===== src/rtl/fifo_stream_reader.sv =====
// Read-side adapter: pops a 1-cycle-latency FIFO into a valid/ready stream through a 2-entry skid buffer, framing fixed-length packets.
// Optional build macro FIFO_RD_PARITY_EN adds an even-parity output (m_parity) stored with each buffered word.
module fifo_stream_reader #(
  parameter int DATA_W  = 8,
  parameter int PKT_LEN = 4
) (
  input  logic              clk,
  input  logic              reset,
  input  logic              enable,
  input  logic              fifo_empty,
  output logic              fifo_rd,
  input  logic [DATA_W-1:0] fifo_rdata,
  output logic              m_valid,
  input  logic              m_ready,
  output logic [DATA_W-1:0] m_data,
  output logic              m_last,
`ifdef FIFO_RD_PARITY_EN
  output logic              m_parity,
`endif
  output logic              busy
);

  localparam int BEAT_W = (PKT_LEN > 1) ? $clog2(PKT_LEN) : 1;
  localparam logic [BEAT_W-1:0] LAST_BEAT = BEAT_W'(PKT_LEN - 1);

  if (PKT_LEN < 1 || PKT_LEN > 256) begin : g_pkt_len_check
    $error("fifo_stream_reader: PKT_LEN must be in 1..256");
  end

  logic [1:0]        buf_cnt;
  logic              inflight;
  logic [BEAT_W-1:0] beat;
  logic [DATA_W-1:0] data_q [2];
`ifdef FIFO_RD_PARITY_EN
  logic              par_q  [2];
`endif

  logic       pop;
  logic       capture;
  logic       tail_idx;
  logic [2:0] occupancy;

  assign pop     = m_valid & m_ready;
  assign capture = inflight;

  // Slots committed after this edge: stored words plus the word in flight, minus the one leaving.
  assign occupancy = {1'b0, buf_cnt} + {2'b00, inflight} - {2'b00, pop};
  assign fifo_rd   = enable & ~fifo_empty & ~reset & (occupancy < 3'd2);

  // Tail slot after any pop-induced shift of entry 1 into entry 0.
  assign tail_idx = (buf_cnt == 2'd2) || ((buf_cnt == 2'd1) && !pop);

  // NOTE: sequential state uses non-blocking assignments only, so every register
  // samples pre-edge values regardless of statement order inside the block.
  always_ff @(posedge clk) begin
    if (reset) begin
      inflight <= 1'b0;
      buf_cnt  <= 2'd0;
      beat     <= '0;
    end else begin
      inflight <= fifo_rd;
      case ({capture, pop})
        2'b10:   buf_cnt <= buf_cnt + 2'd1;
        2'b01:   buf_cnt <= buf_cnt - 2'd1;
        default: buf_cnt <= buf_cnt;
      endcase
      if (pop) beat <= (beat == LAST_BEAT) ? '0 : beat + 1'b1;
    end
  end

  // NOTE: the buffer storage is reset too, because its head drives m_data and that
  // output must read zero during reset; a plain RAM-style array would not need it.
  always_ff @(posedge clk) begin
    if (reset) begin
      data_q[0] <= '0;
      data_q[1] <= '0;
    end else begin
      if (pop)     data_q[0]        <= data_q[1];
      if (capture) data_q[tail_idx] <= fifo_rdata;
    end
  end

`ifdef FIFO_RD_PARITY_EN
  always_ff @(posedge clk) begin
    if (reset) begin
      par_q[0] <= 1'b0;
      par_q[1] <= 1'b0;
    end else begin
      if (pop)     par_q[0]        <= par_q[1];
      if (capture) par_q[tail_idx] <= ^fifo_rdata;
    end
  end

  assign m_parity = par_q[0];
`endif

  assign m_valid = (buf_cnt != 2'd0);
  assign m_data  = data_q[0];
  assign m_last  = m_valid & (beat == LAST_BEAT);
  assign busy    = inflight | (buf_cnt != 2'd0);

endmodule


===== config.mk =====
export PLATFORM = asap7
export DESIGN_NAME = fifo_stream_reader
export DESIGN_NICKNAME = d
export VERILOG_FILES = /design/src/rtl/fifo_stream_reader.sv
export SDC_FILE = /design/constraint.sdc
export NUM_CORES = 1
export LEC_CHECK = 0
export ABC_AREA = 1
export ABC_CLOCK_PERIOD_IN_PS = 390
export BUFFER_PORTS_ARGS = -buffer_cell BUFx2_ASAP7_75t_R
export CAP_MARGIN = 20
export CORE_ASPECT_RATIO = 1.4
export CORE_MARGIN = 1.5
export CORE_UTILIZATION = 50
export CORNER = WC
export DETAILED_ROUTE_END_ITERATION = 10
export PLACE_DENSITY = 0.79
export SETUP_SLACK_MARGIN = 40.0
export SYNTH_ARGS = -nofsm -noshare
export SYNTH_HDL_FRONTEND = slang
export SYNTH_SLANG_ARGS = --single-unit

===== constraint.sdc =====
# times in ps, capacitances in fF
create_clock -name clk -period 390 [get_ports clk]
set_input_delay 0 -clock clk [delete_from_list [all_inputs] [get_ports clk]]
set_output_delay 0 -clock clk [all_outputs]
set_load 5 [all_outputs]

==> results of run 1 <==
[final cells by class]
class | instances | area (sq um) | area share, %
clock buffers | 4 | 0.292 | 1.19
repair buffers | 56 | 4.45 | 18.1
inverters | 34 | 1.62 | 6.60
multi-input cells | 91 | 10.5 | 43.0
flip-flops and latches | 21 | 6.12 | 25.0
well taps | 52 | 1.52 | 6.18
[worst max-delay path: stages (launching register included)]
cell and delay [ps]:
DFFHQNx1_ASAP7_75t_R 110, INVx2_ASAP7_75t_R 33, OAI21x1_ASAP7_75t_R 56, BUFx6f_ASAP7_75t_R 46, OAI21x1_ASAP7_75t_R 21, NOR2x2_ASAP7_75t_R 24, NOR2x2_ASAP7_75t_R 20, NOR2x2_ASAP7_75t_R 15
[metal layers]
layer	part of all wire, %	wire length [um]
M2	32	102
M3	58	183
M4	6.6	21
M5	3.1	10
M6	0	0
M7	0	0
[power by group]
part | leakage (nW) | total [mW] | switching [mW] | internal, mW
clock | 3.77 | 0.0225 | 0.0144 | 0.00814
combinational | 236 | 0.0423 | 0.0252 | 0.0168
sequential | 56.9 | 0.0556 | 0.00130 | 0.0542
[metrics by stage]
| stage | area, sq um | setup slack (ps) |
|---|---|---|
| finish | 24.5 | 43.7 |
| global route | 24.5 | 31.8 |
| CTS | 24.1 | 32.3 |
| detailed placement | 22.1 | 24.7 |
| global placement | 22.1 | 34.8 |
| floorplan | 19.1 | 35.7 |
[what timing repair did]
item	in CTS	in global routing
hold endpoints to repair	20	1
setup buffers	6	3
hold buffers	16	1
setup endpoints to repair	10	18
pin swaps	2	2
resized for setup	0	8
[sequential cells by signal, indices dropped and copies added, names as in the netlist]
signal,cells
data_q,16
beat,2
buf_cnt,2
capture,1
[cell usage after synthesis]
cell                  number
INVx1_ASAP7_75t_R         30
NOR2x1_ASAP7_75t_R        23
DFFHQNx1_ASAP7_75t_R      21
OAI21x1_ASAP7_75t_R       20
NOR2x2_ASAP7_75t_R        13
NOR3x1_ASAP7_75t_R         8
OR4x2_ASAP7_75t_R          8
AND3x1_ASAP7_75t_R         4
OA21x2_ASAP7_75t_R         4
AOI21x1_ASAP7_75t_R        3
AO21x1_ASAP7_75t_R         2
BUFx12f_ASAP7_75t_R        2
BUFx3_ASAP7_75t_R          2
INVx2_ASAP7_75t_R          2
NAND2x1_ASAP7_75t_R        2
AOI211x1_ASAP7_75t_R       1
BUFx4f_ASAP7_75t_R         1
INVx3_ASAP7_75t_R          1
INVx4_ASAP7_75t_R          1
NAND2x2_ASAP7_75t_R        1
OR3x1_ASAP7_75t_R          1
XNOR2x2_ASAP7_75t_R        1
[cells by family after synthesis]
family / synth area share, %
buffers and inverters: 12.7
and+or+nand+nor: 36.2
AOI/OAI and AO/OA: 18.1
DFF: 32.2
xor gates and xnor gates: 0.844
[worst max path at each step]
| stage | from | to | slack [ps] | cells past startpoint |
|---|---|---|---|---|
| floorplan | buf_cnt[0] | data_q[0][5] | 36 | 6 |
| global placement | buf_cnt[1] | beat[0] | 35 | 5 |
| detailed placement | buf_cnt[1] | data_q[0][6] | 25 | 7 |
| CTS | buf_cnt[0] | fifo_rd | 32 | 5 |
| global route | buf_cnt[1] | data_q[0][6] | 32 | 7 |
| finish | buf_cnt[1] | data_q[0][6] | 44 | 7 |
==> results by stage, run 1 <==
Final layout:
- After the last flow step, the layout net total stands at 220.
- Cells fill 67.4% of the core in the end.
- The number of diodes added for antenna fixing is 0.
- The count of cells in the finished layout, fillers not included, comes to 258.
- Of the cells placed in the final design, the portion with a size suffix greater than 1 is 45.1%.
- After filler insertion, the fill cell instance count of the layout stands at 213.
- The area growth from synthesis to final layout is 29.1%.
- The library cells used most frequently in the layout, excluding fill and tap cells, are BUFx2_ASAP7_75t_R, INVx1_ASAP7_75t_R, NOR2x1_ASAP7_75t_R.
- The most frequent standard cell in the layout excluding fill and tap cells is BUFx2_ASAP7_75t_R.

Min path:
- The worst hold path cell count is 5.
- The startpoint identified for the worst hold timing path is fifo_rdata[5].
- The worst min-delay path category is primary input to flip-flop.
- For hold timing, the worst endpoint is data_q[1][5].

Synth:
- The mapped netlist covers 19.0 sq um.
- The register area share after synthesis is 32.2%.
- Synthesis handed over a netlist of 151 instances.
- The synthesized area divided by synthesized cell count is 0.126 sq um.
- Counting distinct cell types in the post-synthesis netlist gives 22.
- The net count after synthesis is 164.
- By area the synthesized netlist is led by DFFHQNx1_ASAP7_75t_R, OAI21x1_ASAP7_75t_R, NOR2x1_ASAP7_75t_R.
- The flip-flop and latch count after synthesis is 21.
- Summed over all instances, the cell type with the most area after synthesis is DFFHQNx1_ASAP7_75t_R.
- For this run, the number of Yosys warnings is 1.
- The share of Yosys cell area claimed by the top area cell type is 32.2%.

Timing:
- The clock period could shrink to 346 ps.
- The share of the cycle needed by the critical path after routing is 88.8%.
- Setup repair after global routing could not meet its margin everywhere.
- The post-route setup TNS is 0 ps.
- Final hold analysis gives a worst-case slack of 1.01 ps.
- The total count of max-transition violations in the final report came to 0.
- The maximum clock frequency is 2.89 GHz.
- The measured slew at the worst slew-check pin is 124 ps.
- Setup violations remaining at the end of the flow were counted as 0.
- The count of final hold-check violations is 0.
- The normalized max-slew margin is 61.2%.
- Between clock sinks in the finished design, the worst skew comes to 6.32 ps.

Drt:
- In the routed layout, each cell is associated on average with a via count of 5.14.
- The detailed router placed 1325 vias in this run.
- The number of iterations in the first detailed-routing pass is 2.
- The total wirelength of the detailed-routed design is 318 um.
- The detail route stage leaves a number of antenna-violating nets equal to 0.
- The routed length per instance is 1.23 um.
- For this block, the initial DRC count from the detailed router was 4.
- The detailed-route DRC error count is 0.

Global routing:
- The largest net degree at the start of global routing is 17.
- The total global routing track utilization is 4.80%.
- The layer with the highest usage after global routing is M3.
- The via count of the first global-routing pass is 1377.
- Global routing consumed, on the M2 layer, 8.07% of the routing resources.
- In the global route stage, M3 resource usage came out at 11.6%.
- The leftover overflow at the end of global routing is 0.
- In the global route stage, M4 resource usage came out at 1.79%.
- The wire length of the first global-routing pass is 554 um.

Place:
- The count of input and output buffers is 24.
- The number of placed instances, taps included is 228.
- The detailed placer's ending HPWL is 259 um.
- The placer congestion estimate is 0.499.

Clocking:
- The number of buffers created by CTS is 3.
- The clock passes through at most 2 buffers.
- The tree is rooted in a BUFx2_ASAP7_75t_R.
- CTS saw 21 sinks.
- TritonCTS built the clock tree.
- In this run the number of H-tree levels came out at 1.
- The clock latency on the worst-skew pair is 69 ps.
- Clock-pin slew was measured on the worst setup and hold paths at 53 ps.

Die:
- The starting density of the core is 52.2%.
- The die covers 84.5 sq um.
- The number of top-level design ports is 25.
- The initialized floorplan defines 26 standard-cell rows.
- The placeable core region is 36.4 sq um.
- The die span in x is 8.21 um.
- The vertical die dimension is 10.3 um.

Setup path:
- The worst register-to-register path ends at data_q[0][6].
- For the worst setup path, the data arrival time is 395 ps.
- The reg2reg setup slack is 44 ps.
- The maximum fanout encountered on the critical timing path is 5.
- The critical path in this run is classified as flip-flop to flip-flop.
- STA classifies the critical path startpoint as a flip-flop.
- The logic depth of the worst register-to-register path is 7.
- The required arrival time at the worst endpoint is 439 ps.
- The worst setup path is captured at a flip-flop.
- The worst register-to-register path begins at buf_cnt[1].

Outcome:
- The run finished with clean final reports.

Job:
- Across the run, the number of max-cap violations was 0.

Power and ir drop:
- Total power for the finished layout comes to 0.120 mW.
- Dividing total power by cell area gives a power density of 4910 nW/um^2.
- Across the VDD grid, the largest voltage drop is 2430 uV.
- In this run the static leakage power is 297 nW.
Note: power is estimated with default switching activity, not from simulation.
==> run 2, diff against run 1 <==
--- a/config.mk
+++ b/config.mk
@@ -9,12 +9,14 @@
 export ABC_CLOCK_PERIOD_IN_PS = 390
 export BUFFER_PORTS_ARGS = -buffer_cell BUFx2_ASAP7_75t_R
 export CAP_MARGIN = 20
+export CELL_PAD_IN_SITES_DETAIL_PLACEMENT = 1
+export CELL_PAD_IN_SITES_GLOBAL_PLACEMENT = 1
 export CORE_ASPECT_RATIO = 1.4
 export CORE_MARGIN = 1.5
-export CORE_UTILIZATION = 50
+export CORE_UTILIZATION = 44
 export CORNER = WC
 export DETAILED_ROUTE_END_ITERATION = 10
-export PLACE_DENSITY = 0.79
+export PLACE_DENSITY = 0.87
 export SETUP_SLACK_MARGIN = 40.0
 export SYNTH_ARGS = -nofsm -noshare
 export SYNTH_HDL_FRONTEND = slang
==> run 2 against run 1 <==
  * Global-route usage increased by 0.65 points
  * First-iteration DRC count rose by 100%
  * Via count is 7.3% higher
  * Sequential power hardly changed
  * Sequential cell count unchanged
  * Power up 4.1%
==> results by stage, run 2 (same netlist as run 1, synthesis figures left out) <==
Final layout:
- The number of diodes added for antenna fixing is 0 (unchanged).
- The multi-input gate area in the final layout was 10.7 sq um (+1.8%).
- The sequential cell area in the final layout was 6.12 sq um (unchanged).
- The top cell types in the final layout, fill and taps aside, are BUFx2_ASAP7_75t_R, INVx1_ASAP7_75t_R, NOR2x1_ASAP7_75t_R, DFFHQNx1_ASAP7_75t_R, OAI21x1_ASAP7_75t_R.
- The number of nets in the layout was 228 (+3.6%).
- The share of cells above drive strength 1 is 49.1% (+3.9 points).
- The register with the most flip-flops in the final layout is data_q.
- The largest registers in the layout are data_q x16, beat x2, buf_cnt x2.
- From synthesis to final layout, the design area changed by 34.3%.
- The flip-flop count of the largest register after layout came to 16 (unchanged).
- The most frequent standard cell in the layout excluding fill and tap cells is BUFx2_ASAP7_75t_R.
- The final-layout fill cell count is 337 (+58%).

Power and ir drop:
- The worst-case vdd ir drop is 2170 uV (-11%).
- The areal power density over the cells is 4910 nW/um^2 (about the same).
- The total leakage power is 318 nW (+7.0%).

Drt:
- The detail-routed via count per cell is 5.27 (+2.6%).
- The detailed-route DRC error count is 0 (unchanged).
- The total wirelength of the detailed-routed design is 421 um (+32%).
- The top metal layer carrying routed signals is M5.
- The total via count after detailed routing is 1422 (+7.3%).
- The wire length on M3 is 257 um (+40%).
- The sum of routed wire segments on M2 is 128 um (+25%).
- The routed length on M4 is 19 um (-9.5%).
- The number of nets still failing antenna checks after routing was 0 (unchanged).
- The initial DRC count is 8 (+4).
- The routed length per instance is 1.56 um (+27%).
- The number of iterations in the first detailed-routing pass is 2 (unchanged).

Clocking:
- The clock latency on the worst-skew pair is 72 ps (+3 ps).
- The buffer cell driving the clock tree root is BUFx2_ASAP7_75t_R.
- The buffer depth of the longest clock path came to 2 (unchanged).
- The maximum level of the CTS H-tree is 1 (unchanged).
- The clock-pin slew on the worst setup and hold paths was 58 ps (+5 ps).
- The clock tree from TritonCTS is done.
- The number of clock sinks is 21 (unchanged).
- The number of buffers created by CTS is 3 (unchanged).

Global routing:
- The largest net degree at the start of global routing was 17 (unchanged).
- The wire length of the first global-routing pass came to 648 um (+17%).
- The leftover overflow at the end of global routing was 0 (unchanged).
- The total global routing track utilization is 5.45% (+0.65 points).
- The via count of the first global-routing pass is 1503 (+9.2%).

Die:
- The placeable core region came to 41.6 sq um (+14%).
- The vertical die dimension is 10.8 um (+4.7%).
- The starting density of the core is 45.7% (-6.6 points).
- The die outline area is 92.2 sq um (+9.1%).
- The die span in x is 8.56 um (+4.2%).
- The number of standard-cell rows in the floorplan is 28 (+7.7%).
- The number of top-level design ports is 25 (unchanged).

Place:
- The detailed placer's ending HPWL is 304 um (+17%).
- The pre-CTS setup slack was 33.1 ps (+8.32 ps).
- The count of input and output buffers is 24 (unchanged).
- The placer congestion estimate came to 0.497 (-0.38%).

Timing:
- The share of the cycle needed by the critical path after routing is 92.9% (+4.1 points).
- The maximum clock frequency is 2.76 GHz (-4.5%).
- The number of setup violations in the final report is 0 (unchanged).
- The count of final hold-check violations was 0 (unchanged).
- Setup repair after global routing could not meet its margin everywhere.
- The post-route clock skew came to 7.68 ps (+1.36 ps).
- The total count of max-transition violations in the final report is 0 (unchanged).
- The normalized max-slew margin is 70.4% (+9.2 points).
- The post-route setup TNS came to 0 ps (unchanged).
- The final critical path time including I/O delays and setup is 362 ps (+16.1 ps).
- The smallest setup slack after layout is 27.6 ps (-16.1 ps).
- The measured slew at the worst slew-check pin is 94.8 ps (-29.3 ps).

Setup path:
- The critical path is of the flip-flop to flip-flop type.
- The maximum fanout encountered on the critical timing path is 8 (+3).
- The critical path endpoint category is a flip-flop.
- The arrival time at the worst endpoint came to 433 ps (+37 ps).
- The kind of start point of the critical path is a flip-flop.
- The required arrival time at the worst endpoint is 460 ps (+21 ps).

Min path:
- The worst min-delay path category is primary input to flip-flop.

Job:
- The max-cap check violation count is 0 (unchanged).

Outcome:
- The run finished with clean final reports.
[run 2: timing repair]
action,CTS,global route
gates resized for setup,10,11
hold buffers,16,0
endpoints found under the hold margin,20,0
setup buffers,6,10
cloned,0,1
endpoints found under the setup margin,18,20
pin swaps,5,7
[run 2: metrics by stage]
| step | area [sq um] | hold WS, ps | total power [mW] | utilization (%) | std cells |
|---|---|---|---|---|---|
| 2_1_floorplan | 19.1 | 2.31 | 0.0894 | - | 151 |
| 3_3_place_gp | 22.2 | 32.3 | 0.0955 | 53.4 | 233 |
| 3_5_place_dp | 22.2 | 33.2 | 0.0964 | 53.4 | 233 |
| 4_1_cts | 24.3 | 2.09 | 0.122 | 58.4 | 259 |
| 5_1_grt | 25.5 | -1.32 | 0.129 | 61.3 | 270 |
| 6_report | 25.5 | 1.90 | 0.125 | 61.3 | 270 |
[run 2: area by class of cell]
class                           instances  area share (%)
Timing Repair Buffer                   64            20.0
Multi-Input combinational cell         91            42.0
Inverter                               34            6.40
Tap cell                               56            6.40
Clock buffer                            4            1.14
Sequential cell                        21            24.0
[run 2: worst paths after layout]
path,start,endpoint,slack (ps),cells past startpoint
worst min register to register,data_q[1][2],data_q[1][2],75,1
worst min-delay path,fifo_rdata[0],data_q[1][0],2,5
worst max-delay path,buf_cnt[1],data_q[0][3],28,9
worst max register to register,buf_cnt[1],data_q[0][3],28,9
[run 2: critical path, stage by stage, from the launching register on]
cell and delay [ps]:
DFFHQNx1_ASAP7_75t_R 100, BUFx3_ASAP7_75t_R 42, NAND2x2_ASAP7_75t_R 29, INVx2_ASAP7_75t_R 24, BUFx2_ASAP7_75t_R 34, OAI21x1_ASAP7_75t_R 22, BUFx6f_ASAP7_75t_R 40, NOR2x1_ASAP7_75t_R 22
NOR2x1_ASAP7_75t_R 28, NOR2x2_ASAP7_75t_R 18
[run 2: routing by layer]
| layer | vias up | track usage [%] |
|---|---|---|
| M7 | - | 0 |
| M6 | 0 | 0 |
| M5 | 0 | 1.68 |
| M4 | 13 | 2.06 |
| M3 | 36 | 14.3 |
| M2 | 774 | 7.89 |
| M1 | 599 | - |
[run 2: power breakdown]
| part | internal (mW) | total [mW] | leakage (nW) | switching (mW) |
|---|---|---|---|---|
| clock | 0.00815 | 0.0236 | 3.77 | 0.0154 |
| sequential | 0.0542 | 0.0555 | 56.9 | 0.00125 |
| combinational | 0.0189 | 0.0461 | 257 | 0.0270 |
| total | 0.0813 | 0.125 | 318 | 0.0437 |
==> run 3, diff against run 2 <==
--- a/config.mk
+++ b/config.mk
@@ -6,17 +6,17 @@
 export NUM_CORES = 1
 export LEC_CHECK = 0
 export ABC_AREA = 1
-export ABC_CLOCK_PERIOD_IN_PS = 390
+export ABC_CLOCK_PERIOD_IN_PS = 320
 export BUFFER_PORTS_ARGS = -buffer_cell BUFx2_ASAP7_75t_R
 export CAP_MARGIN = 20
 export CELL_PAD_IN_SITES_DETAIL_PLACEMENT = 1
 export CELL_PAD_IN_SITES_GLOBAL_PLACEMENT = 1
 export CORE_ASPECT_RATIO = 1.4
 export CORE_MARGIN = 1.5
-export CORE_UTILIZATION = 44
+export CORE_UTILIZATION = 39
 export CORNER = WC
 export DETAILED_ROUTE_END_ITERATION = 10
-export PLACE_DENSITY = 0.87
+export PLACE_DENSITY = 0.82
 export SETUP_SLACK_MARGIN = 40.0
 export SYNTH_ARGS = -nofsm -noshare
 export SYNTH_HDL_FRONTEND = slang
==> constraint.sdc (replaced) <==
# times in ps, capacitances in fF
create_clock -name clk -period 320 [get_ports clk]
set_input_delay 0 -clock clk [delete_from_list [all_inputs] [get_ports clk]]
set_output_delay 0 -clock clk [all_outputs]
set_load 5 [all_outputs]
==> run 3 against run 2 <==
  * The run now ends with negative setup slack unresolved
  * Final cell count is 4.1% higher
  * Count of clock-buffer cells in the layout stayed put
  * Clock skew is 1.3 ps lower
  * Utilization is 3.7 points lower
  * Critical path type is now flip-flop to output port
  * Critical endpoint is now m_last
==> results by stage, run 3 (same netlist as run 1, synthesis figures left out) <==
Outcome:
- The run finished, with violations left.
- The checks that failed: negative setup slack.

Clocking:
- The clock-pin slew on the worst setup and hold paths is 57 ps (-2 ps).
- The clock latency on the worst-skew pair is 70 ps (about the same).
- The number of clock sinks is 21 (unchanged).
- The maximum level of the CTS H-tree is 1 (unchanged).
- CTS placed an instance of BUFx2_ASAP7_75t_R at the clock tree root.
- The clock tree from TritonCTS is done.
- The number of buffers created by CTS is 3 (unchanged).
- The buffer depth of the longest clock path came to 2 (unchanged).

Final layout:
- The flip-flop count of the largest register after layout is 16 (unchanged).
- The top cell types in the final layout, fill and taps aside, are BUFx2_ASAP7_75t_R, INVx1_ASAP7_75t_R, NOR2x2_ASAP7_75t_R.
- The share of cells above drive strength 1 was 55.7% (+6.6 points).
- The number of nets in the layout is 235 (+3.1%).
- The largest registers in the layout are data_q x16, beat x2, buf_cnt x2.
- The most frequent standard cell in the layout excluding fill and tap cells is BUFx2_ASAP7_75t_R.
- The non-filler instance count after layout is 281 (+4.1%).
- The number of diodes added for antenna fixing was 0 (unchanged).
- The area growth from synthesis to final layout is 44.4%.
- The register with the most flip-flops in the final layout is data_q.

Drt:
- The total wirelength of the detailed-routed design came to 413 um (-1.9%).
- The detailed-route DRC error count is 0 (unchanged).
- The routed length per instance is 1.47 um (-5.7%).
- The number of nets still failing antenna checks after routing is 0 (unchanged).
- The number of iterations in the first detailed-routing pass is 2 (unchanged).
- The initial DRC count came to 7 (-1).
- The detail-routed via count per cell is 5.00 (-5.1%).
- The total via count after detailed routing is 1405 (-1.2%).

Setup path:
- The critical path endpoint category is an output port.
- The kind of start point of the critical path is a flip-flop.
- The required arrival time at the worst endpoint is 320 ps (-140 ps).
- The maximum fanout encountered on the critical timing path was 3 (-5).
- The arrival time at the worst endpoint is 355 ps (-78 ps).
- The path type of the worst setup path is flip-flop to output port.

Power and ir drop:
- The total leakage power is 366 nW (+15%).
- The portion of total power attributed to sequential cells is 42.5% (-1.8 points).
- The clock group share of total power is 17.9% (-0.9 points).
- The switching power share of the total is 34.3% (-0.55 points).
- The worst-case vdd ir drop is 3020 uV (+39%).
- The part of the total power dissipated in combinational logic was 39.7% (+2.9 points).
- The areal power density over the cells is 5810 nW/um^2 (+18%).
- The internal power consumption is 0.104 mW (+29%).
- The power dissipated by switching net loads came to 0.0548 mW (+25%).

Global routing:
- The via count of the first global-routing pass is 1572 (+4.6%).
- The largest net degree at the start of global routing came to 12 (-5).
- The total global routing track utilization is 5.30% (-0.15 points).
- The leftover overflow at the end of global routing is 0 (unchanged).
- The wire length of the first global-routing pass is 683 um (+5.4%).

Place:
- The placer congestion estimate came to 0.496 (-0.24%).
- The number of placed instances, taps included came to 243 (+4.3%).
- The detailed placer's ending HPWL came to 307 um (+0.92%).
- The count of input and output buffers was 24 (unchanged).
- The pre-CTS setup slack came to -29.3 ps (-62.3 ps).

Die:
- The die span in x was 8.90 um (+4.0%).
- The placeable core region came to 47.7 sq um (+14%).
- The vertical die dimension came to 11.3 um (+4.5%).
- The number of top-level design ports came to 25 (unchanged).
- The number of standard-cell rows in the floorplan was 30 (+7.1%).
- The die outline area is 100 sq um (+8.7%).
- The starting density of the core was 39.9% (-5.8 points).

Timing:
- The count of final hold-check violations is 0 (unchanged).
- Setup repair after global routing could not meet its margin everywhere.
- The final critical path time including I/O delays and setup is 355 ps.
- The total count of max-transition violations in the final report is 0 (unchanged).
- The post-route setup TNS came to -433 ps (-433 ps).
- The maximum clock frequency is 2.82 GHz.
- The measured slew at the worst slew-check pin is 124 ps (+29.7 ps).
- The normalized max-slew margin was 61.1% (-9.3 points).
- The final-layout worst hold slack is 2.29 ps (+0.390 ps).
- The smallest setup slack after layout came to -34.6 ps (-62.1 ps).
- The number of setup violations in the final report was 20 (+20).
- Dividing the final minimum period by the clock period gives 111%.
- The post-route clock skew is 6.37 ps (-1.31 ps).

Job:
- The max-cap check violation count was 0 (unchanged).

Min path:
- The worst min-delay path category is primary input to flip-flop.
==> run 3: changes by cell type in the layout (fill, tap and decap cells not counted), sizes merged <==
cell / change
BUF: +7
==> run 3: worst paths after layout <==
| path | from | end | slack [ps] | cells after the start |
|---|---|---|---|---|
| worst max-delay path | buf_cnt[0] | m_last | -35 | 5 |
| worst min register to register | data_q[1][7] | data_q[1][7] | 75 | 1 |
| worst max register to register | buf_cnt[0] | data_q[0][3] | -32 | 8 |
| worst min-delay path | fifo_rdata[5] | data_q[1][5] | 2 | 5 |
==> run 3: what timing repair did <==
action | 4_1_cts | 5_1_grt
hold buffers | 19 | 0
setup endpoints to repair | 25 | 25
setup buffers | 8 | 7
pin swaps | 17 | 13
hold endpoints to repair | 20 | 0
gates resized for setup | 23 | 20
==> run 3: layout make-up <==
| type | count | area, sq um |
|---|---|---|
| sequential | 21 | 6.12 |
| multi-input combinational | 91 | 11.4 |
| tap | 60 | 1.75 |
| clock buffer | 4 | 0.292 |
| fill | 367 | 20.2 |
| timing repair buffer | 71 | 6.28 |
| inverter | 34 | 1.65 |
==> run 3: stage by stage <==
stage,cell area (sq um),utilization (%),power (mW)
6_report,27.5,57.6,0.160
5_1_grt,27.5,57.6,0.165
4_1_cts,26.2,55.0,0.155
3_5_place_dp,23.0,48.2,0.120
3_3_place_gp,23.0,48.2,0.119
2_1_floorplan,19.2,-,0.109
==> run 3: worst max-delay path: stages, from the launching register on <==
cell and delay (ps):
DFFHQNx1_ASAP7_75t_R 102, BUFx3_ASAP7_75t_R 44, NAND2x2_ASAP7_75t_R 28, BUFx6f_ASAP7_75t_R 31
AND3x1_ASAP7_75t_R 39, BUFx3_ASAP7_75t_R 39
==> run 3: power by group through the flow <==
stage | combinational [mW] | sequential, mW | clock, mW
after global placement | 0.0483 | 0.0703 | 0
after global routing | 0.0663 | 0.0680 | 0.0308
after detailed placement | 0.0493 | 0.0704 | 0
after floorplan | 0.0385 | 0.0707 | 0
final | 0.0633 | 0.0678 | 0.0285
after CTS | 0.0581 | 0.0678 | 0.0289
==> run 3: routing by layer <==
layer	track usage [%]	wire length [um]	vias to the layer above
M1	-	-	613
M2	8.09	128	746
M3	13.4	245	34
M4	2.32	29	12
M5	1.47	11	0
M6	0	0	0
M7	0	0	-
